<file path="src/rtl/h80_uart_tx_arbiter.sv">
// h80_uart_tx_arbiter: round-robin share of one UART transmitter among NUM_REQ byte producers.
// Latency: req_valid to req_ready 2 cycles from idle, uart_en rises the cycle after req_ready.
// Backpressure: req_ready stays low while the UART is busy or another owner holds grant; UART_ARB_LOCK_EN keeps messages contiguous.
module h80_uart_tx_arbiter #(
    parameter int NUM_REQ      = 4,
    parameter int BUSY_TIMEOUT = 64
) (
    input  logic                 clk,
    input  logic                 reset,
    input  logic [NUM_REQ-1:0]   req_valid,
    input  logic [8*NUM_REQ-1:0] req_data,
    input  logic [NUM_REQ-1:0]   req_last,
    output logic [NUM_REQ-1:0]   req_ready,
    output logic [7:0]           uart_data,
    output logic                 uart_en,
    input  logic                 uart_busy,
    output logic [NUM_REQ-1:0]   grant,
    output logic                 timeout_err,
    input  logic                 err_clr
);
    localparam int IDX_W = (NUM_REQ > 1) ? $clog2(NUM_REQ) : 1;

    typedef enum logic [2:0] {S_IDLE, S_LOAD, S_START, S_DRAIN, S_NEXT} state_t;

    state_t             state_q, state_d;
    logic [IDX_W-1:0]   owner_q, owner_d, rr_q, rr_d;
    logic [IDX_W-1:0]   pick_idx, cand, owner_inc;
    logic               pick_vld;
    logic [NUM_REQ-1:0] grant_d;
    logic [7:0]         uart_data_d, timer_q, timer_d;
    logic               uart_en_d, timeout_err_d;
`ifdef UART_ARB_LOCK_EN
    logic               last_q, last_d, lock_q, lock_d;
`else
    logic               unused_last;
    assign unused_last = ^req_last;
`endif

    // First valid requester at or after the rotation pointer.
    always_comb begin
        pick_vld = 1'b0;
        pick_idx = '0;
        cand     = '0;
        for (int k = NUM_REQ - 1; k >= 0; k--) begin
            cand = IDX_W'((int'(rr_q) + k) % NUM_REQ);
            if (req_valid[cand]) begin
                pick_vld = 1'b1;
                pick_idx = cand;
            end
        end
    end

    assign owner_inc = (owner_q == IDX_W'(NUM_REQ - 1)) ? '0 : owner_q + IDX_W'(1);
    assign req_ready = (state_q == S_LOAD) ? (grant & req_valid) : '0;

    always_comb begin
        state_d       = state_q;
        owner_d       = owner_q;
        rr_d          = rr_q;
        grant_d       = grant;
        uart_data_d   = uart_data;
        uart_en_d     = uart_en;
        timer_d       = timer_q;
        timeout_err_d = timeout_err & ~err_clr;
`ifdef UART_ARB_LOCK_EN
        last_d        = last_q;
        lock_d        = lock_q;
`endif
        case (state_q)
            S_IDLE: begin
                if (pick_vld && !uart_busy) begin
                    owner_d           = pick_idx;
                    grant_d           = '0;
                    grant_d[pick_idx] = 1'b1;
                    state_d           = S_LOAD;
                end
            end
            S_LOAD: begin
                if (req_valid[owner_q]) begin
                    uart_data_d = req_data[{owner_q, 3'b000} +: 8];
                    uart_en_d   = 1'b1;
                    timer_d     = '0;
                    state_d     = S_START;
`ifdef UART_ARB_LOCK_EN
                    last_d      = req_last[owner_q];
`endif
                end else begin
`ifdef UART_ARB_LOCK_EN
                    // A locked owner between message bytes keeps the UART.
                    if (!lock_q) begin
                        grant_d = '0;
                        state_d = S_IDLE;
                    end
`else
                    grant_d = '0;
                    state_d = S_IDLE;
`endif
                end
            end
            S_START: begin
                if (uart_busy) begin
                    uart_en_d = 1'b0;
                    state_d   = S_DRAIN;
                end else if (timer_q == 8'(BUSY_TIMEOUT - 1)) begin
                    // Byte is treated as consumed; move on so service never stalls.
                    uart_en_d     = 1'b0;
                    timeout_err_d = 1'b1;
                    grant_d       = '0;
                    rr_d          = owner_inc;
                    state_d       = S_IDLE;
`ifdef UART_ARB_LOCK_EN
                    lock_d        = 1'b0;
`endif
                end else begin
                    timer_d = timer_q + 8'd1;
                end
            end
            S_DRAIN: begin
                if (!uart_busy) state_d = S_NEXT;
            end
            S_NEXT: begin
`ifdef UART_ARB_LOCK_EN
                if (!last_q) begin
                    lock_d  = 1'b1;
                    state_d = S_LOAD;
                end else begin
                    lock_d  = 1'b0;
                    rr_d    = owner_inc;
                    grant_d = '0;
                    state_d = S_IDLE;
                end
`else
                rr_d    = owner_inc;
                grant_d = '0;
                state_d = S_IDLE;
`endif
            end
            default: state_d = S_IDLE;
        endcase
    end

    always_ff @(posedge clk or posedge reset) begin
        if (reset) begin
            state_q     <= S_IDLE;
            owner_q     <= '0;
            rr_q        <= '0;
            grant       <= '0;
            uart_data   <= '0;
            uart_en     <= 1'b0;
            timer_q     <= '0;
            timeout_err <= 1'b0;
`ifdef UART_ARB_LOCK_EN
            last_q      <= 1'b0;
            lock_q      <= 1'b0;
`endif
        end else begin
            state_q     <= state_d;
            owner_q     <= owner_d;
            rr_q        <= rr_d;
            grant       <= grant_d;
            uart_data   <= uart_data_d;
            uart_en     <= uart_en_d;
            timer_q     <= timer_d;
            timeout_err <= timeout_err_d;
`ifdef UART_ARB_LOCK_EN
            last_q      <= last_d;
            lock_q      <= lock_d;
`endif
        end
    end
endmodule

</file>
<file path="config.mk">
export PLATFORM = asap7
export DESIGN_NAME = h80_uart_tx_arbiter
export DESIGN_NICKNAME = d
export VERILOG_FILES = /design/src/rtl/h80_uart_tx_arbiter.sv
export SDC_FILE = /design/constraint.sdc
export NUM_CORES = 1
export LEC_CHECK = 0
export ABC_AREA = 1
export BUFFER_PORTS_ARGS = -buffer_cell BUFx2_ASAP7_75t_R
export CAP_MARGIN = 40
export CORE_MARGIN = 2.5
export CORE_UTILIZATION = 41
export CORNER = BC
export DETAILED_ROUTE_END_ITERATION = 16
export MAX_ROUTING_LAYER = M5
export PLACE_DENSITY = 0.7
export SYNTH_ARGS = -nofsm -noshare
export SYNTH_HDL_FRONTEND = slang
export SYNTH_SLANG_ARGS = --single-unit
</file>
<file path="constraint.sdc">
# times in ps, capacitances in fF
create_clock -name clk -period 270 [get_ports clk]
set_clock_uncertainty 10 [all_clocks]
set_input_delay 54 -clock clk [delete_from_list [all_inputs] [get_ports clk]]
set_output_delay 54 -clock clk [all_outputs]
set_load 1 [all_outputs]
</file>
<file path="asap7_excerpts/config.mk">
# Excerpt of asap7/config.mk
# A value set with ?= is a default, which the design's own settings replace.
export DONT_USE_CELLS          = *x1p*_ASAP7* *xp*_ASAP7*
export DONT_USE_CELLS          += SDF* ICG*
export IO_PLACER_H             ?= M4
export IO_PLACER_V             ?= M5
export MIN_ROUTING_LAYER       ?= M2
export MIN_CLK_ROUTING_LAYER   ?= M4
export MAX_ROUTING_LAYER       ?= M7
</file>
<file path="asap7_excerpts/tech.lef">
# Excerpt of asap7/lef/asap7_tech_1x_201209.lef
LAYER M2
  TYPE ROUTING ;
  DIRECTION HORIZONTAL ;
  WIDTH 0.018 ;
  PITCH 0.045 0.036 ;
END M2
LAYER M3
  TYPE ROUTING ;
  DIRECTION VERTICAL ;
  PITCH 0.036 ;
  WIDTH 0.018 ;
END M3
LAYER M4
  TYPE ROUTING ;
  DIRECTION HORIZONTAL ;
  PITCH 0.048 ;
  WIDTH 0.024 ;
END M4
LAYER M5
  TYPE ROUTING ;
  DIRECTION VERTICAL ;
  PITCH 0.048 ;
  WIDTH 0.024 ;
END M5
LAYER M6
  TYPE ROUTING ;
  DIRECTION HORIZONTAL ;
  PITCH 0.064 ;
  WIDTH 0.032 ;
END M6
LAYER M7
  TYPE ROUTING ;
  DIRECTION VERTICAL ;
  PITCH 0.064 ;
  WIDTH 0.032 ;
  TYPE ROUTING ;
  DIRECTION VERTICAL ;
END M7
# Excerpt of asap7/lef/asap7sc7p5t_28_R_1x_220121a.lef
SITE asap7sc7p5t
  CLASS CORE ;
  SIZE 0.054 BY 0.270 ;
END asap7sc7p5t
</file>
<file path="asap7_excerpts/setRC.tcl">
# Excerpt of asap7/setRC.tcl
# kohm/um and fF/um, for estimates until the routed wires are extracted.
set_layer_rc -layer M2 -resistance 4.62311E-02 -capacitance 1.84542E-01
set_layer_rc -layer M3 -resistance 3.63251E-02 -capacitance 1.53955E-01
set_layer_rc -layer M4 -resistance 2.03083E-02 -capacitance 1.89434E-01
set_layer_rc -layer M5 -resistance 1.93005E-02 -capacitance 1.71593E-01
set_layer_rc -layer M6 -resistance 1.18619E-02 -capacitance 1.76146E-01
set_layer_rc -layer M7 -resistance 1.25311E-02 -capacitance 1.47030E-01
set_wire_rc -signal -resistance 3.23151E-02 -capacitance 1.73323E-01
set_wire_rc -clock -resistance 5.13971E-02 -capacitance 1.44549E-01
</file>
<file path="asap7_excerpts/cells.lib">
/* Excerpt of the cell library that the flow read, with its values unchanged. Cells: for some kinds
   of gate, the type with the most total area after synthesis of run 1. It also covers part of the
   worst setup path after synthesis of run 1. Delay tables are given for some arcs of that path, cut
   to the rows and columns near its slews and loads. The other tables are samples, cut to their
   first index points. Units and nominal conditions, the same in each file, are given once.
   Everything else is left out. */
/* asap7/lib/NLDM/asap7sc7p5t_AO_RVT_FF_nldm_211120.lib.gz */
library (asap7sc7p5t_AO_RVT_FF_nldm_211120) {
  delay_model : table_lookup;
  capacitive_load_unit (1,ff);
  leakage_power_unit : "1pW";
  time_unit : "1ps";
  voltage_unit : "1V";
  input_threshold_pct_fall : 50;
  input_threshold_pct_rise : 50;
  nom_temperature : 0;
  nom_voltage : 0.77;
  output_threshold_pct_fall : 50;
  output_threshold_pct_rise : 50;
  slew_lower_threshold_pct_fall : 10;
  slew_lower_threshold_pct_rise : 10;
  slew_upper_threshold_pct_fall : 90;
  slew_upper_threshold_pct_rise : 90;
  operating_conditions (PVT_0P77V_0C) {
    process : 1;
    temperature : 0;
    voltage : 0.77;
  }
  lu_table_template (delay_template_7x7_x1) {
    variable_1 : input_net_transition;
    variable_2 : total_output_net_capacitance;
  }
  cell (AOI21x1_ASAP7_75t_R) {
    area : 0.11664;
    pin (Y) {
      direction : output;
      function : "(!A1 * !B) + (!A2 * !B)";
      timing () {
        related_pin : "A2";
        timing_sense : negative_unate;
        timing_type : combinational;
        cell_fall (delay_template_7x7_x1) {
          index_1 ("20, 40, 80");
          index_2 ("0.72, 1.44");
          values ( \
            "8.257, 10.0469", \
            "10.0276, 12.2812", \
            "12.1806, 15.0858" \
          );
        }
      }
    }
    pin (A1) {
      direction : input;
      capacitance : 1.23979;
    }
    pin (A2) {
      direction : input;
      capacitance : 1.08977;
    }
    pin (B) {
      direction : input;
      capacitance : 1.24162;
    }
  }
}
/* asap7/lib/NLDM/asap7sc7p5t_INVBUF_RVT_FF_nldm_220122.lib.gz */
library (asap7sc7p5t_INVBUF_RVT_FF_nldm_211120) {
  lu_table_template (delay_template_7x7_x1) {
    variable_1 : input_net_transition;
    variable_2 : total_output_net_capacitance;
  }
  cell (BUFx6f_ASAP7_75t_R) {
    area : 0.1458;
    pin (Y) {
      direction : output;
      function : "A";
      timing () {
        related_pin : "A";
        timing_sense : positive_unate;
        timing_type : combinational;
        cell_rise (delay_template_7x7_x1) {
          index_1 ("20, 40, 80");
          index_2 ("11.52, 23.04, 46.08");
          values ( \
            "19.9247, 25.3504, 35.7968", \
            "23.5191, 28.9429, 39.4394", \
            "28.2278, 33.6601, 44.03" \
          );
        }
      }
    }
    pin (A) {
      direction : input;
      capacitance : 1.33316;
    }
  }
}
/* asap7/lib/NLDM/asap7sc7p5t_OA_RVT_FF_nldm_211120.lib.gz */
library (asap7sc7p5t_OA_RVT_FF_nldm_211120) {
  lu_table_template (delay_template_7x7_x1) {
    variable_1 : input_net_transition;
    variable_2 : total_output_net_capacitance;
  }
  cell (OA21x2_ASAP7_75t_R) {
    area : 0.10206;
    pin (Y) {
      direction : output;
      function : "(A1 * B) + (A2 * B)";
      timing () {
        related_pin : "A1";
        timing_sense : positive_unate;
        timing_type : combinational;
        cell_rise (delay_template_7x7_x1) {
          index_1 ("10, 20");
          index_2 ("1.44, 2.88");
          values ( \
            "17.2546, 19.8084", \
            "20.0816, 22.6091" \
          );
        }
      }
    }
    pin (A1) {
      direction : input;
      capacitance : 0.618357;
    }
    pin (A2) {
      direction : input;
      capacitance : 0.64849;
    }
    pin (B) {
      direction : input;
      capacitance : 0.636321;
    }
  }
  cell (OAI21x1_ASAP7_75t_R) {
    area : 0.11664;
    leakage_power () {
      value : 91.5746;
    }
    pin (Y) {
      direction : output;
      function : "(!A1 * !A2) + (!B)";
    }
    pin (A1) {
      direction : input;
      capacitance : 1.23921;
    }
    pin (A2) {
      direction : input;
      capacitance : 1.07892;
    }
    pin (B) {
      direction : input;
      capacitance : 1.37889;
    }
  }
}
/* asap7/lib/NLDM/asap7sc7p5t_SIMPLE_RVT_FF_nldm_211120.lib.gz */
library (asap7sc7p5t_SIMPLE_RVT_FF_nldm_250407) {
  lu_table_template (delay_template_7x7) {
    variable_1 : input_net_transition;
    variable_2 : total_output_net_capacitance;
  }
  power_lut_template (power_template_7x7) {
    variable_1 : input_transition_time;
    variable_2 : total_output_net_capacitance;
  }
  cell (AND2x4_ASAP7_75t_R) {
    area : 0.1458;
    pin (Y) {
      direction : output;
      function : "(A * B)";
      timing () {
        related_pin : "A";
        timing_sense : positive_unate;
        timing_type : combinational;
        cell_fall (delay_template_7x7) {
          index_1 ("5, 10, 20");
          index_2 ("5.76, 11.52");
          values ( \
            "16.503, 20.3198", \
            "18.202, 22.021", \
            "21.5035, 25.3264" \
          );
        }
      }
    }
    pin (A) {
      direction : input;
      capacitance : 1.12829;
    }
    pin (B) {
      direction : input;
      capacitance : 1.0873;
    }
  }
  cell (NAND2x1_ASAP7_75t_R) {
    area : 0.08748;
    cell_leakage_power : 73.0228;
    leakage_power () {
      value : 73.0228;
    }
    pin (Y) {
      direction : output;
      function : "(!A) + (!B)";
      timing () {
        related_pin : "A";
        timing_sense : negative_unate;
        timing_type : combinational;
        cell_fall (delay_template_7x7) {
          index_1 ("5, 10, 20");
          index_2 ("1.44, 2.88, 5.76");
          values ( \
            "7.16922, 10.1039, 15.9125", \
            "8.19198, 11.166, 17.006", \
            "9.55224, 12.9468, 19.0134" \
          );
        }
      }
      internal_power () {
        related_pin : "B";
        rise_power (power_template_7x7) {
          index_1 ("5, 10, 20");
          index_2 ("0.72, 1.44, 2.88");
          values ( \
            "0.258992, 0.283162, 0.305277", \
            "0.236216, 0.257186, 0.281577", \
            "0.228164, 0.240709, 0.257539" \
          );
        }
      }
    }
    pin (A) {
      direction : input;
      capacitance : 1.07898;
    }
    pin (B) {
      direction : input;
      capacitance : 1.08055;
    }
  }
}
/* asap7/lib/NLDM/asap7sc7p5t_SEQ_RVT_FF_nldm_220123.lib */
library (asap7sc7p5t_SEQ_RVT_FF_nldm_220123) {
  power_lut_template (passive_power_template_7x1) {
    variable_1 : input_transition_time;
  }
  cell (DFFASRHQNx1_ASAP7_75t_R) {
    area : 0.37908;
    leakage_power () {
      value : 190.671;
    }
    pin (QN) {
      direction : output;
      function : "IQN";
    }
    pin (CLK) {
      direction : input;
      capacitance : 0.503152;
      internal_power () {
        when : "(!D * !RESETN * !SETN * !QN)";
        rise_power (passive_power_template_7x1) {
          index_1 ("5, 10, 20");
          values ( \
            "0.3345, 0.32966, 0.324972" \
          );
        }
      }
    }
    pin (D) {
      direction : input;
      capacitance : 0.623429;
    }
    pin (RESETN) {
      direction : input;
      capacitance : 0.802909;
    }
    pin (SETN) {
      direction : input;
      capacitance : 1.16446;
    }
    ff (IQN,IQNN) {
      clear : "!SETN";
      clocked_on : "CLK";
      next_state : "!D";
      preset : "!RESETN";
    }
  }
}
</file>
Cells and area after synthesis of run 1, for the excerpt's cell types
{ "synth_cell_usage": {"columns": ["cell", "n", "area_um2"], "rows": [
  ["DFFASRHQNx1", 29, 10.993],
  ["NAND2x1", 73, 6.386],
  ["OAI21x1", 27, 3.149],
  ["AOI21x1", 17, 1.983],
  ["OA21x2", 11, 1.123],
  ["BUFx6f", 3, 0.437],
  ["AND2x4", 1, 0.146],
  ["other types (23)", 137, 11.693],
  ["total", 298, 35.911]
]} }

Cell delays on the worst setup path before layout of run 1
OpenSTA, ideal clock, no wires.
{ "synth_launch": {"path_kind": "input to register", "input_arrival_ps": 54.0} }
{ "synth_arcs": {"columns": ["cell", "pins", "edge_in_out", "input_transition_ps", "fanout", "load_fF", "cell_delay_ps"], "rows": [
  ["INVx1", "A to Y", "fall to rise", 0.0, 4, 4.35, 13.1],
  ["AOI21x1", "A2 to Y", "rise to fall", 27.0, 1, 1.08, 9.9],
  ["NAND2x1", "B to Y", "fall to rise", 12.5, 1, 1.08, 9.5],
  ["NAND2x1", "A to Y", "rise to fall", 11.8, 2, 2.20, 10.0],
  ["AND2x4", "A to Y", "fall to fall", 13.9, 9, 8.97, 21.6],
  ["OAI21x1", "A2 to Y", "fall to rise", 14.9, 6, 6.73, 25.4],
  ["BUFx6f", "A to Y", "rise to rise", 45.1, 10, 13.72, 25.2],
  ["OA21x2", "A1 to Y", "rise to rise", 18.0, 1, 0.62, 18.1]
]} }
{ "synth_capture": {"t_arrival_ps": 186.8, "required_ps": 245.3, "path_slack_ps": 58.5} }

==> tab_implementation.tex, run 1 <==
\begin{tabular}{lr}
\hline
Metric & Value \\
\hline
\multicolumn{2}{l}{\textbf{Timing}} \\
Final total negative setup slack & 0 ps \\
RSZ-0062 raised after global routing & false \\
Achievable clock frequency & 4057 MHz \\
Max-slew violation count & 0 \\
Total count of hold-check failures in the final report & 0 \\
Tightest slew margin relative to the limit & 66.82\% \\
Final setup vio count & 0 \\
Worst hold margin & 10.63 ps \\
Transition time at the pin with the least slew margin & 106.2 ps \\
Final cycle utilization of the critical path & 91.30\% \\
Minimum clock period after layout & 246.5 ps \\
\multicolumn{2}{l}{\textbf{Logic synthesis}} \\
Gate count of the mapped netlist & 298 \\
Total standard cell area after synthesis & 35.91 um\^{}2 \\
Fraction of registers with async set/reset & 100.0\% \\
Number of register bits inferred by synthesis & 29 \\
Total of warnings raised by yosys & 1 \\
Fraction of the yosys area taken by sequential cells & 30.61\% \\
Syn avg cell area & 0.1205 um\^{}2 \\
Count of cell types in the netlist & 30 \\
Ys flop type & DFFASRHQNx1 \\
\multicolumn{2}{l}{\textbf{Critical path}} \\
Family with the most delay on the worst path & simple AND/OR/NAND/NOR gates \\
Data required time at the worst endpoint & 206 ps \\
Critical path arrival & 183 ps \\
Type of element capturing the critical path & output pin \\
Critical Path Source Type & flip-flop \\
Critical-path cell with the highest stage delay & DFFASRHQNx1 \\
Cell occurring most often along the worst timing path & AND3x1 \\
Worst path max stage delay & 51 ps \\
Crit path buf inv count & 2 \\
Worst-path maximum fanout & 7 \\
Cells along the critical path & INVx1 -> AND3x1 -> AND3x1 -> BUFx2 \\
Worst Setup Path Type & flip-flop to output pin \\
\multicolumn{2}{l}{\textbf{Clocking}} \\
Clk pin slew, worst setup/hold paths & 21 ps \\
Count of hold buffers inserted by post-cts repair & 0 \\
Root buf cell & BUFx2 \\
Gates resized, CTS repair & 0 \\
Number of clock sinks & 29 \\
CTS H-tree lvls & 2 \\
Clock buffers created by TritonCTS & 5 \\
Source-to-sink clock delay at the later pin of the worst-skew pair & 37 ps \\
Post-CTS setup-driven buffer insertion count & 0 \\
Clock tree from TritonCTS & built \\
Clock Path Buffers & 2 \\
\multicolumn{2}{l}{\textbf{Detailed routing}} \\
Post-DR wirelength/cell & 1.678 um \\
Violation count after the first detailed-route iteration & 45 \\
Post-detailed-route via-to-cell ratio & 5.863 \\
Final routed wirelength across all metal layers & 760 um \\
Vias post-DR & 2656 \\
Count of antenna-violating nets left after detailed routing & 0 \\
1st-pass router iterations & 3 \\
Final routed DRC violation total & 0 \\
\multicolumn{2}{l}{\textbf{Global routing}} \\
Sum of overflow across all layers after global routing & 0 \\
Vias in the first global route & 2518 \\
Wire length of the first global-routing pass & 1231 um \\
Overall track demand over capacity in global routing & 5.889\% \\
Pin count of the biggest net entering global routing & 30 \\
\multicolumn{2}{l}{\textbf{Die}} \\
Die height & 14.36 um \\
Std cell rows & 33 \\
Total I/O pin count & 62 \\
Die width & 14.36 um \\
Area inside the core boundary & 82.76 um\^{}2 \\
Total Die Area & 206.2 um\^{}2 \\
Initial Util & 43.39\% \\
\multicolumn{2}{l}{\textbf{Min path}} \\
Min-Delay Path Class & primary input to flip-flop \\
\multicolumn{2}{l}{\textbf{Pwr}} \\
LEAKAGE & 0.02322 uW \\
Power Density & 28000 nW/um\^{}2 \\
Total power draw & 1219 uW \\
Worst vdd ir & 0.006386 V \\
\multicolumn{2}{l}{\textbf{Status}} \\
Outcome & finished clean \\
\multicolumn{2}{l}{\textbf{Finish}} \\
N\_diodes & 0 \\
Non-filler cells, final & 453 \\
Area growth from synthesis to layout & 21.23\% \\
\# nets final & 430 \\
Most used cells in the layout excluding fill and tap cells & NAND2x1, BUFx2, INVx1 \\
Proportion of layout cells with a drive suffix above 1 & 30.49\% \\
Commonest non-fill, non-tap cell in the layout & NAND2x1 \\
\multicolumn{2}{l}{\textbf{Placement}} \\
Half-perimeter wire length after detailed placement & 643.6 um \\
Routability congestion estimate & 0.5902 \\
Placed Cells & 445 \\
Count of port buffers added during placement & 57 \\
\multicolumn{2}{l}{\textbf{Flow run}} \\
Number of max-cap violations & 0 \\
\hline
\end{tabular}
-- through the flow --
| step | area (um^2) | utilization (%) | setup WS (ps) |
|---|---|---|---|
| floorplan | 37.14 | - | 58.52 |
| global placement | 42.59 | 51.46 | 35.61 |
| detailed placement | 42.59 | 51.46 | 35.28 |
| CTS | 43.54 | 52.61 | 21.98 |
| global route | 43.54 | 52.61 | 14.18 |
| finish | 43.54 | 52.61 | 23.49 |
-- cell usage after synthesis, types with 5 or more instances --
library cell / count / area share [%]
AND3x1: 10 / 2.4
OAI21x1: 27 / 8.8
OA21x2: 11 / 3.1
AOI21x1: 17 / 5.5
NAND2x2: 5 / 2.0
NOR2x1: 23 / 5.6
AO32x1: 8 / 2.6
AND2x2: 8 / 1.9
XOR2x2: 5 / 2.2
DFFASRHQNx1: 29 / 31
NOR2x2: 6 / 2.4
NAND2x1: 73 / 18
BUFx2: 5 / 1.0
AO21x1: 8 / 1.9
INVx1: 41 / 5.0
-- power by group --
part / switching [uW] / internal (uW) / total (uW) / leakage, uW
registers: 55.4 / 218 / 274 / 0.00321
logic: 484 / 322 / 805 / 0.0193
clock network: 57.3 / 82.8 / 140 / 0.000750
-- worst register-to-register path, stage by stage (launching register included) --
cell,delay (ps)
DFFASRHQNx1,71
OA21x2,28
NAND2x1,9
NAND2x1,11
AND2x4,18
OAI21x1,26
BUFx3,28
NAND2x1,11
OAI21x1,7
-- routing by layer --
metal  vias to the layer above  global-route usage, %  wire length [um]
M1                        1085                      -                 -
M2                        1416                  8.877               271
M3                         104                  8.779               370
M4                          51                  1.831                49
M5                           0                  2.689                68
M6                           0                      -                 0
M7                           -                      -                 0
-- final timing paths --
check                                        from                        to  slack (ps)  cells after the start
min in group asynchronous                   reset  uart_data[1]$_DFFE_PP0P_          26                      3
max in group asynchronous                   reset      grant[1]$_DFFE_PP0P_         203                      3
min reg2reg                 timeout_err$_DFF_PP0_     timeout_err$_DFF_PP0_          28                      1
max                        state_q[0]$_DFFE_PP0P_              req_ready[3]          23                      4
min                                       err_clr     timeout_err$_DFF_PP0_          11                      2
max reg2reg                owner_q[0]$_DFFE_PP0P_    timer_q[3]$_DFFE_PP0P_          38                      8
-- flip-flops by register name, summed over array words and instances, names as in the netlist --
signal / count
rr_q: 2
uart_data: 8
grant: 4
owner_q: 2
timeout_err: 1
state_q: 3
uart_en: 1
timer_q: 8
-- area by class of cell --
type,instances,area [um^2]
Clock buffer,8,0.9477
Tie cell,29,1.268
Multi-Input combinational cell,209,21.33
Sequential cell,29,10.99
Fill cell,460,39.22
Timing Repair Buffer,65,4.855
Inverter,47,2.216
Tap cell,66,1.925
-- kinds of logic after synthesis --
family | after synthesis | share of synthesized area, %
xor+xnor | 6 | 2.680
simple gates | 130 | 34.06
flops | 29 | 30.61
buf+inv | 59 | 9.866
compound gates | 72 | 22.29
other cells | 1 | 0.1218
fa+ha+maj | 1 | 0.3654
Note: power is estimated with default switching activity, not from simulation.
==> inputs of run 2 (changes only) <==
MAX_ROUTING_LAYER = unset   (was M5)
PLACE_DENSITY = 0.73   (was 0.7)
clock period = 210 ps   (was 270 ps; I/O delays follow)
==> run 2 against run 1 <==
- routed wire length is 5.7% higher
- worst hold slack lost 0.69 ps
- sequential share of layout area shrank 1.7 points
- global-route usage shrank 1.2 points
- count of clock-buffer cells in the layout unchanged
- first-iteration DRC count decreased by 16%
- non-clock buffer count rose by 28
- sequential cell count unchanged
- design area increased by 7.1%
- cell count is 6.2% higher
- setup slack got worse by 20 ps
- via count grew 4.3%
- critical endpoint is now req_ready[2]
==> tab_implementation.tex, run 2 (synthesized netlist as in run 1, its figures left out) <==
\begin{tabular}{lr}
\hline
Metric & Value \\
\hline
\multicolumn{2}{l}{\textbf{Placement}} \\
Count of port buffers added during placement & 57 \\
Cell area after placement & 43.81 um\^{}2 \\
Half-perimeter wire length after detailed placement & 660.9 um \\
Routability congestion estimate & 0.5321 \\
\multicolumn{2}{l}{\textbf{Finish}} \\
Proportion of layout cells with a drive suffix above 1 & 36.87\% \\
Area of the multi-input gates & 21.70 um\^{}2 \\
N\_diodes & 0 \\
\# nets final & 458 \\
Most used cells in the layout excluding fill and tap cells & NAND2x1, BUFx2, INVx1 \\
Fill cell count & 435 \\
Post-route cell area & 46.64 um\^{}2 \\
Area growth from synthesis to layout & 29.88\% \\
Registers with the most flip-flops & timer\_q: 8 flops, uart\_data: 8 flops, grant: 4 flops \\
Final Util & 56.36\% \\
Sequential standard cell area & 10.99 um\^{}2 \\
Commonest non-fill, non-tap cell in the layout & NAND2x1 \\
\multicolumn{2}{l}{\textbf{Critical path}} \\
Number of cells on the worst reg-to-reg path & 10 \\
Data required time at the worst endpoint & 158 ps \\
Critical path arrival & 154 ps \\
Worst-path maximum fanout & 6 \\
Type of element capturing the critical path & output pin \\
Minimum setup slack among reg-to-reg paths & 4 ps \\
Worst reg2reg path endpoint & grant[1]\$\_DFFE\_PP0P\_ \\
Reg-to-reg startpoint & rr\_q[0]\$\_DFFE\_PP0P\_ \\
Critical Path Source Type & flip-flop \\
Worst Setup Path Type & flip-flop to output pin \\
\multicolumn{2}{l}{\textbf{Global routing}} \\
Overall track demand over capacity in global routing & 4.666\% \\
Wire length of the first global-routing pass & 1262 um \\
Vias in the first global route & 2724 \\
Pin count of the biggest net entering global routing & 30 \\
Sum of overflow across all layers after global routing & 0 \\
\multicolumn{2}{l}{\textbf{Timing}} \\
Transition time at the pin with the least slew margin & 71.51 ps \\
Final cycle utilization of the critical path & 98.21\% \\
Total count of hold-check failures in the final report & 0 \\
Max-slew violation count & 0 \\
RSZ-0062 raised after global routing & true \\
Minimum clock period after layout & 206.2 ps \\
Achievable clock frequency & 4849 MHz \\
Final setup vio count & 0 \\
Tightest slew margin relative to the limit & 77.65\% \\
\multicolumn{2}{l}{\textbf{Detailed routing}} \\
Post-DR wirelength/cell & 1.669 um \\
Vias post-DR & 2771 \\
Final routed wirelength across all metal layers & 803 um \\
Final routed DRC violation total & 0 \\
Count of antenna-violating nets left after detailed routing & 0 \\
Violation count after the first detailed-route iteration & 38 \\
1st-pass router iterations & 4 \\
Post-detailed-route via-to-cell ratio & 5.761 \\
\multicolumn{2}{l}{\textbf{Clocking}} \\
Root buf cell & BUFx2 \\
Clock buffers created by TritonCTS & 5 \\
CTS H-tree lvls & 2 \\
Number of clock sinks & 29 \\
Clock tree from TritonCTS & built \\
Clk pin slew, worst setup/hold paths & 21 ps \\
Source-to-sink clock delay at the later pin of the worst-skew pair & 37 ps \\
Clock Path Buffers & 2 \\
\multicolumn{2}{l}{\textbf{Min path}} \\
Min-Delay Path Class & primary input to flip-flop \\
Hold path startpoint & err\_clr \\
WHS Endpoint & timeout\_err\$\_DFF\_PP0\_ \\
Count of cells along the worst hold path & 3 \\
\multicolumn{2}{l}{\textbf{Die}} \\
Initial Util & 43.39\% \\
Total Die Area & 206.2 um\^{}2 \\
Die width & 14.36 um \\
Total I/O pin count & 62 \\
Area inside the core boundary & 82.76 um\^{}2 \\
Die height & 14.36 um \\
Std cell rows & 33 \\
\multicolumn{2}{l}{\textbf{Pwr}} \\
Worst vdd ir & 0.009816 V \\
LEAKAGE & 0.02658 uW \\
Power Density & 36940 nW/um\^{}2 \\
\multicolumn{2}{l}{\textbf{Status}} \\
Outcome & finished clean \\
\multicolumn{2}{l}{\textbf{Flow run}} \\
Number of max-cap violations & 0 \\
\hline
\end{tabular}
## run 2: cell type report
type | instances | share of cell area [%]
Multi-Input combinational cell | 209 | 46.51
Sequential cell | 29 | 23.57
Timing Repair Buffer | 93 | 16.22
Inverter | 47 | 4.814
Tap cell | 66 | 4.126
Tie cell | 29 | 2.720
Clock buffer | 8 | 2.032
## run 2: worst max-delay path by stage
stage | startpoint | end | slack, ps | depth (start not counted)
4_1_cts | rr_q[0]$_DFFE_PP0P_ | grant[1]$_DFFE_PP0P_ | 0.4 | 10
3_3_place_gp | rr_q[0]$_DFFE_PP0P_ | grant[1]$_DFFE_PP0P_ | 1 | 10
5_1_grt | state_q[2]$_DFFE_PP0P_ | req_ready[2] | -3 | 4
6_report | state_q[2]$_DFFE_PP0P_ | req_ready[2] | 4 | 4
3_5_place_dp | rr_q[0]$_DFFE_PP0P_ | grant[1]$_DFFE_PP0P_ | 0.1 | 10
2_1_floorplan | timer_q[0]$_DFFE_PP0P_ | timer_q[1]$_DFFE_PP0P_ | 0.8 | 9
## run 2: timing repair
item	in CTS	in global routing
gates cloned	0	1
pin swaps	0	13
setup buffers	3	12
hold endpoints to repair	1	0
gates resized for setup	4	11
hold buffers	1	0
setup endpoints to repair	7	14
## run 2: metrics by stage
step                setup WS (ps)  hold WS [ps]  TNS [ps]  std cells  power (uW)
global route               -2.893         8.617    -11.22        481        1794
detailed placement         0.1276         29.73         0        457        1464
finish                      3.766         9.943         0        481        1723
CTS                        0.3940         9.307         0        468        1659
global placement            1.380         29.67         0        457        1452
floorplan                  0.7607         26.98         0        326        1282
## run 2: critical path, cell delays in order, from the launching register on
cell and delay, ps:
DFFASRHQNx1 46, BUFx3 17, AND3x4 23, AND3x1 19
BUFx3 13
## run 2: report_power, final
group | switching, uW | internal [uW]
Combinational | 690 | 530
Sequential | 43.0 | 280
Clock | 73.1 | 106
## run 2: layer usage
metal  global-route usage, %  wire [um]  up-vias
M7                         0          0        -
M6                         0          0        0
M5                     3.285         84        0
M4                     1.547         45       51
M3                     9.365        396      122
M2                     8.620        277     1457
M1                         -          -     1141
